===== config.mk =====
export PLATFORM = ihp-sg13g2
export DESIGN_NAME = fetch_ifid_stage
export DESIGN_NICKNAME = d
export VERILOG_FILES = /design/src/rtl/fetch_ifid_stage.sv
export SDC_FILE = /design/constraint.sdc
export NUM_CORES = 1
export LEC_CHECK = 0
export BUFFER_PORTS_ARGS = -buffer_cell sg13g2_buf_4
export CORE_ASPECT_RATIO = 0.6
export CORE_MARGIN = 30
export CORE_UTILIZATION = 50
export CTS_CLUSTER_DIAMETER = 50
export DETAILED_ROUTE_END_ITERATION = 10
export PLACE_DENSITY = 0.74
export SLEW_MARGIN = 20
export SYNTH_ARGS = -nofsm -noshare
export SYNTH_HDL_FRONTEND = slang
export SYNTH_SLANG_ARGS = --single-unit

===== constraint.sdc =====
create_clock -name clk -period 8 [get_ports clk]
set_input_delay 0 -clock clk [delete_from_list [all_inputs] [get_ports clk]]
set_output_delay 0 -clock clk [all_outputs]
set_load 0.02 [all_outputs]

===== src/rtl/fetch_ifid_stage.sv =====
// fetch_ifid_stage: PC/icache fetch with IF/ID register, 1-entry skid buffer, stall/redirect/halt handling
module fetch_ifid_stage #(
  parameter logic [31:0] RESET_PC = 32'h0000_0000
) (
  input  logic        clk,
  input  logic        rst,
  input  logic        ihit,
  input  logic [31:0] imemload_in,
  output logic        iren,
  output logic [31:0] imemaddr,
  input  logic        stall,
  input  logic        pc_redirect,
  input  logic [31:0] pc_target,
  input  logic        halt_id,
  output logic [31:0] imemload,
  output logic [31:0] pc_id,
  output logic [31:0] npc_id,
  output logic        valid_id
);
  typedef enum logic {FETCH, HALTED} state_t;
  state_t state, state_nx;
  logic [31:0] pc, buf_instr, buf_pc;
  logic buf_valid, fetching, halt_now, kill;
  assign fetching = state == FETCH;
  assign halt_now = !stall && halt_id && valid_id;
  assign kill = halt_now || (!stall && pc_redirect);
  always_ff @(posedge clk or posedge rst)
    if (rst) state <= FETCH;
    else state <= state_nx;
  always_comb state_nx = (fetching && halt_now) ? HALTED : state;
  always_comb begin
    iren = !rst && fetching && !buf_valid;
    imemaddr = pc;
  end
  // Skid buffer captures a word that arrives while IF/ID is frozen, so it is never refetched
  always_ff @(posedge clk or posedge rst)
    if (rst) begin
      pc <= RESET_PC;
      imemload <= '0;
      pc_id <= '0;
      npc_id <= '0;
      valid_id <= 1'b0;
      buf_valid <= 1'b0;
      buf_instr <= '0;
      buf_pc <= '0;
    end else if (fetching) begin
      if (stall) begin
        if (ihit && !buf_valid) begin
          buf_instr <= imemload_in;
          buf_pc <= pc;
          buf_valid <= 1'b1;
          pc <= pc + 32'd4;
        end
      end else if (kill) begin
        imemload <= '0;
        valid_id <= 1'b0;
        buf_valid <= 1'b0;
        if (!halt_now) pc <= pc_target;
      end else if (buf_valid) begin
        imemload <= buf_instr;
        pc_id <= buf_pc;
        npc_id <= buf_pc + 32'd4;
        valid_id <= 1'b1;
        buf_valid <= 1'b0;
      end else if (ihit) begin
        imemload <= imemload_in;
        pc_id <= pc;
        npc_id <= pc + 32'd4;
        valid_id <= 1'b1;
        pc <= pc + 32'd4;
      end else begin
        imemload <= '0;
        valid_id <= 1'b0;
      end
    end
endmodule


==> results.toml, run 1 <==
[status]
status = "finished, violations left"
violations = "max-fanout violations"

[synth]
synth_area_leaders = "dfrbpq_1 49%, mux2_1 7.3%, o21ai_1 5.5%, a21oi_1 3.7%, nand2_1 3.7%"
avgSynthCellArea_um2 = 16.95
yosysTopAreaCellShare_pct = 49.41
syn-num-nets = 1199
ys_ff_latch = 193
netlist_instances = 1129
yosysSeqAreaShare_pct = 49.41
yosysTopAreaCell = "dfrbpq_1"
post_synth_num_cell_types = 31
ys_warn_count = 1
syn-cell-area_um2 = 19140

[timing]
min_period_over_period_pct = 29.07
clock.fmax_mhz = 430.0
finalSetupViolations = 0
rsz0062_at_grt = "no"
slew_violations = 0
fin_skew_ps = 8.112
fin_tns_setup_ps = 0
tightest_slew_ps = 730.0
slew_headroom_pct = 70.88
fin_crit_ps = 2325
hold_ws_ps = 99.29
drv_fanout = 1
fin_ws_ps = 5675
finalHoldViolCount = 0

[layout]
area_delta_synth_final_pct = 27.82
final_common_cell = "buf_4"
nNetsFinal = 1522
layout-drive-gt1-share_pct = 17.57
mostFrequentLayoutCells = "199 x buf_4, 193 x dfrbpq_1, 141 x buf_1"
final_cell_count_no_fill = 1451
diodes = 0
fillCellCount = 1820

[setup_path]
crit_arrival_ps = 2580
end_kind = "flip-flop"
crit_buf_inv = 6
critical_path.max_fanout = 8
critical_path_cell_count = 9
crit_family = "buffers and inverters"
criticalPathCategory = "reg2reg"
cp_data_required_time_ps = 8250
start_kind = "flip-flop"
r2r_slack_ps = 5670
cpMostUsedCell = "buf_1"
crit_slowest_cell = "buf_1"
crit_chain = "nand2b_1 > nor3_1 > buf_1 > buf_1 > buf_1 > buf_1 > buf_1 > buf_1 > mux2_1"
rr_worst_depth = 9
timing.rr.start = "buf_valid"
cpPeakStageDelay_ps = 260
rr_endpoint = "buf_pc[17]"

[clock_tree]
clkTransAtPathRegs_ps = 30
ctsResizeCount = 0
postCtsSetupBuffers = 0
clock-root-buffer = "buf_8"
cts_buffers = 49
cts_sinks = 193
hold_buffers = 70
cts_htree_levels = 5
clock_latency_ps = 380
cts_tree = "built"
clk_path_buf_depth = 3

[floorplan]
io_pins = 200
core_area_um2 = 38100
die_w_um = 312.6
n_tap_cell = 0
rows = 40
dieArea_um2 = 66120
initial_core_util_pct = 50.23
die_h_um = 211.5

[routing]
wl_per_cell_um = 34.34
drt-vias-per-instance = 6.625
wl_um = 49820
antenna_left = 0
drc_errors = 0
num_vias = 9613
drt_iter0_drc = 533
first_pass_iters = 5

[global_routing]
grt_pass1_wl_um = 73710
grt_pass1_vias = 10060
antenna_found_initial = 0
grt_util_all_layers_pct = 9.670
grt_max_degree = 17
overflow = 0

[pwr]
ir_drop_uv = 3599
finalPower_mw = 4.450
cellPowerDensity_nw_per_um2 = 181.9
p_leak_nw = 1062

[hold_path]
hold_class = "in2reg"
whs_path_depth = 4
min_from = "pc_redirect"
hold_end = "imemaddr[25]"

[place]
dp_hpwl_um = 38710
gp_congestion = 0.5642
pre_cts_slack_ps = 5720
port-buffer-count = 199
dp_cells = 1331

[job]
drv_cap = 0
-- cell type report --
type | count | area, µm² | area share, %
clock inverters | 1 | 5.443 | 0.02225
flip-flops and latches | 193 | 9455 | 38.65
repair buffers | 410 | 5055 | 20.66
multi-input cells | 762 | 8246 | 33.71
clock buffers | 49 | 1504 | 6.149
inverters | 36 | 196.0 | 0.8011
-- cell usage after synthesis --
cell and n:
a21o_1 51, a221oi_1 7, nand4_1 30, nor3_2 1, nor2b_1 3, buf_4 8
nor4_2 6, or2_1 6, a22oi_1 31, and4_1 6, inv_1 36, dfrbpq_1 193
mux2_1 77, nor3_1 53, nor4_1 17, nor2_1 22, nand3b_1 1, buf_8 8
or3_1 3, and3_1 35, a21oi_1 78, nand3_1 31, nand2b_1 13, or4_1 8
buf_2 28, buf_1 94, xor2_1 14, nand2_1 97, and2_1 36, o21ai_1 116
xnor2_1 20
-- stage by stage --
stage | util [%] | area (µm²)
floorplan | - | 19140
global placement | 57.24 | 21810
detailed placement | 57.24 | 21810
CTS | 64.20 | 24460
global route | 64.20 | 24460
finish | 64.20 | 24460
-- layer usage --
metal | vias to the layer above | global-route usage, % | wire length (µm)
Metal5 | - | 0.06698 | 177
Metal1 | 4771 | - | -
Metal2 | 4537 | 22.27 | 24080
Metal3 | 290 | 16.61 | 23680
Metal4 | 15 | 0.3107 | 1881
-- cells by family (layout without fill, tap and decap cells) --
family | after synthesis | after routing | synth area share [%]
simple gates | 368 | 368 | 18.34
compound gates | 283 | 283 | 14.87
flops | 193 | 193 | 49.41
buf+inv | 174 | 496 | 7.509
mux | 77 | 77 | 7.300
xor+xnor | 34 | 34 | 2.579
-- report_power, final --
group / switching, mW / internal [mW]
Clock: 0.303 / 0.594
Sequential: 0.272 / 1.91
Combinational: 0.731 / 0.640
Total: 1.31 / 3.14
-- worst reg2reg max path: stages (launching register included) --
cell	delay, ps
dfrbpq_1	250
nand2b_1	200
nor3_1	210
buf_1	250
buf_1	220
buf_1	210
buf_1	200
buf_1	180
buf_1	260
mux2_1	230
-- worst max path at each step --
| stage | start | to | slack (ps) |
|---|---|---|---|
| 5_1_grt | buf_valid | buf_pc[17] | 5540 |
| 2_1_floorplan | rst | buf_instr[0] | 4520 |
| 3_3_place_gp | buf_valid | buf_pc[15] | 5850 |
| 4_1_cts | buf_valid | buf_pc[17] | 5710 |
| 3_5_place_dp | buf_valid | buf_pc[17] | 5720 |
| 6_report | buf_valid | buf_pc[17] | 5670 |
-- flip-flops by register name (all words and copies together), names as in the netlist --
name,cells
npc_id,30
pc_id,32
imemload,32
buf_valid,1
state,1
buf_pc,32
imemaddr,32
valid_id,1
buf_instr,32
No activity file was read; power rests on OpenSTA's default activity.
==> inputs of run 2 (changes only) <==
--- a/config.mk
+++ b/config.mk
@@ -5,13 +5,14 @@
 export SDC_FILE = /design/constraint.sdc
 export NUM_CORES = 1
 export LEC_CHECK = 0
+export ABC_AREA = 1
 export BUFFER_PORTS_ARGS = -buffer_cell sg13g2_buf_4
 export CORE_ASPECT_RATIO = 0.6
 export CORE_MARGIN = 30
 export CORE_UTILIZATION = 50
 export CTS_CLUSTER_DIAMETER = 50
 export DETAILED_ROUTE_END_ITERATION = 10
-export PLACE_DENSITY = 0.74
+export PLACE_DENSITY = 0.78
 export SLEW_MARGIN = 20
 export SYNTH_ARGS = -nofsm -noshare
 export SYNTH_HDL_FRONTEND = slang
==> constraint.sdc (replaced) <==
create_clock -name clk -period 2.1 [get_ports clk]
set_input_delay 0 -clock clk [delete_from_list [all_inputs] [get_ports clk]]
set_output_delay 0 -clock clk [all_outputs]
set_load 0.02 [all_outputs]
==> run 2 against run 1 <==
- the flow finishes with violations (max-fanout violations, negative setup slack)
- first-iteration DRC count increased by 15%
- sequential power increased by 130%
- via count decreased by 7.3%
- count of clock-buffer cells in the layout unchanged
- critical path depth increased by 9
- global-route usage decreased by 0.059 points
- maximum frequency decreased by 2.0%
- critical path type unchanged
- largest cell class unchanged
==> results.toml, run 2 <==
[synth]
netlist_instances = 974
yosysTopAreaCell = "dfrbpq_1"
yosysSeqAreaShare_pct = 56.09
synth_area_leaders = "dfrbpq_1 56%, o21ai_1 10%, mux2_1 7.1%, nand2_1 5.9%, a21oi_1 3.0%"
ys_warn_count = 1
post_synth_num_cell_types = 26
avgSynthCellArea_um2 = 17.31
synth_ff_type = "dfrbpq_1"
synth_common_cells = "193 x dfrbpq_1, 186 x o21ai_1, 136 x nand2_1"
yosysTopAreaCellShare_pct = 56.09
synth_most_common_cell = "dfrbpq_1"
ys_ff_latch = 193
syn-num-nets = 1044
syn-cell-area_um2 = 16860

[status]
violations = "max-fanout violations, negative setup slack"
status = "finished, violations left"

[timing]
slew_headroom_pct = 89.28
fin_ws_ps = -273.2
clock.fmax_mhz = 421.4
finalSetupViolations = 20
fin_skew_ps = 11.21
min_period_over_period_pct = 113.0
tightest_slew_ps = 268.9
rsz0062_at_grt = "yes"
slew_violations = 0
drv_fanout = 1
fin_tns_setup_ps = -3542
fin_crit_ps = 2373
finalHoldViolCount = 0

[floorplan]
dieArea_um2 = 60080
die_w_um = 297.1
core_area_um2 = 33100
n_tap_cell = 0
initial_core_util_pct = 50.94
rows = 37
io_pins = 200
die_h_um = 202.2

[layout]
diodes = 0
final_common_cell = "buf_4"
nNetsFinal = 1482
area_delta_synth_final_pct = 38.51
finish.utilization_pct = 70.56
mostFrequentLayoutCells = "201 x buf_4, 190 x dfrbpq_1, 186 x o21ai_1"
layout-drive-gt1-share_pct = 20.84

[place]
dp_hpwl_um = 33220
port-buffer-count = 199
gp_congestion = 0.5639

[clock_tree]
clkTransAtPathRegs_ps = 30
cts_buffers = 49
clock-root-buffer = "buf_8"
cts_htree_levels = 5
cts_tree = "built"
clk_path_buf_depth = 3
cts_sinks = 193
clock_latency_ps = 370

[global_routing]
grt_util_all_layers_pct = 9.611
grtUsagemetal4_pct = 0.4070
grt_max_degree = 17
grt_pass1_wl_um = 67910
metal2_usage_pct = 22.40
antenna_found_initial = 0
grt_pass1_vias = 9237
use_metal3_pct = 16.27
overflow = 0
grt_busiest_layer = "Metal2"

[hold_path]
whs_path_depth = 6
hold_class = "in2reg"
hold_end = "imemload[6]"
min_from = "pc_redirect"

[pwr]
p_leak_nw = 822.4
ir_drop_uv = 5381
cellPowerDensity_nw_per_um2 = 376.2

[job]
drv_cap = 0

[setup_path]
cp_data_required_time_ps = 2350
start_kind = "flip-flop"
crit_arrival_ps = 2620
rr_endpoint = "imemaddr[31]"
end_kind = "flip-flop"
r2r_slack_ps = -270
critical_path.max_fanout = 5
rr_worst_depth = 18
timing.rr.start = "imemaddr[2]"
criticalPathCategory = "reg2reg"

[routing]
wl_um = 45380
drt-vias-per-instance = 6.313
drc_errors = 0
drt_iter0_drc = 614
antenna_left = 0
num_vias = 8907
first_pass_iters = 5
wl_per_cell_um = 32.16
-- run 2: where the power goes --
group	switching, mW	internal [mW]
Clock	1.18	2.26
Sequential	0.0157	4.91
Combinational	0.213	0.209
-- run 2: through the flow --
| stage | std cells | power (mW) | hold slack (ps) | area, µm² | setup WS [ps] |
|---|---|---|---|---|---|
| 4_1_cts | 1399 | 8.778 | 92.50 | 23210 | -228.0 |
| 5_1_grt | 1411 | 8.967 | 138.7 | 23350 | -424.0 |
| 6_report | 1411 | 8.785 | 128.5 | 23350 | -273.2 |
| 2_1_floorplan | 974 | 5.117 | 55.62 | 16860 | -367.9 |
| 3_3_place_gp | 1272 | 5.294 | 166.5 | 20460 | -165.3 |
| 3_5_place_dp | 1272 | 5.300 | 169.7 | 20460 | -270.1 |
-- run 2: per-layer routing --
metal / vias to the layer above / wire, µm
Metal5: - / 28
Metal4: 4 / 2046
Metal3: 312 / 20970
Metal2: 4245 / 22340
Metal1: 4346 / -
-- run 2: cell type report --
type,count,area (µm²)
Clock buffer,49,1504
Clock inverter,1,5.443
Multi-Input combinational cell,626,6443
Timing Repair Buffer,457,5470
Fill cell,1409,9745
Inverter,85,468.1
Sequential cell,193,9460
-- run 2: critical path, cell delays in order, from the launching register on --
cell,delay (ps)
dfrbpq_1,180
nand3_1,150
nor3_2,140
nand4_1,190
nor3_2,130
nand4_1,190
nor3_2,120
nand4_1,120
buf_4,110
nor3_2,110
nand4_1,130
buf_2,120
nor3_2,110
buf_8,110
nand3_1,110
nand2_2,60
nand3_1,80
nand2b_1,50
o21ai_1,40
-- run 2: timing repair --
action                     CTS  global route
hold endpoints to repair   103             0
pin swaps                    8            10
setup buffers                6            12
setup endpoints to repair   16            23
resized for setup            3            17
hold buffers                72             0
-- run 2: worst max path at each step --
stage,endpoint,slack [ps],depth (start not counted),start
final,imemaddr[31],-270,18,imemaddr[2]
after global routing,imemaddr[31],-420,18,imemaddr[3]
after CTS,npc_id[30],-230,17,imemaddr[2]
after detailed placement,npc_id[29],-270,15,imemaddr[2]
after global placement,npc_id[29],-170,15,imemaddr[2]
after floorplan,npc_id[29],-370,15,imemaddr[2]
-- run 2: cell families after synthesis --
| kind of cell | synth area share, % |
|---|---|
| compound gates | 16.51 |
| flops | 56.09 |
| simple gates | 11.51 |
| xor+xnor | 2.841 |
| buf+inv | 5.952 |
| mux | 7.104 |
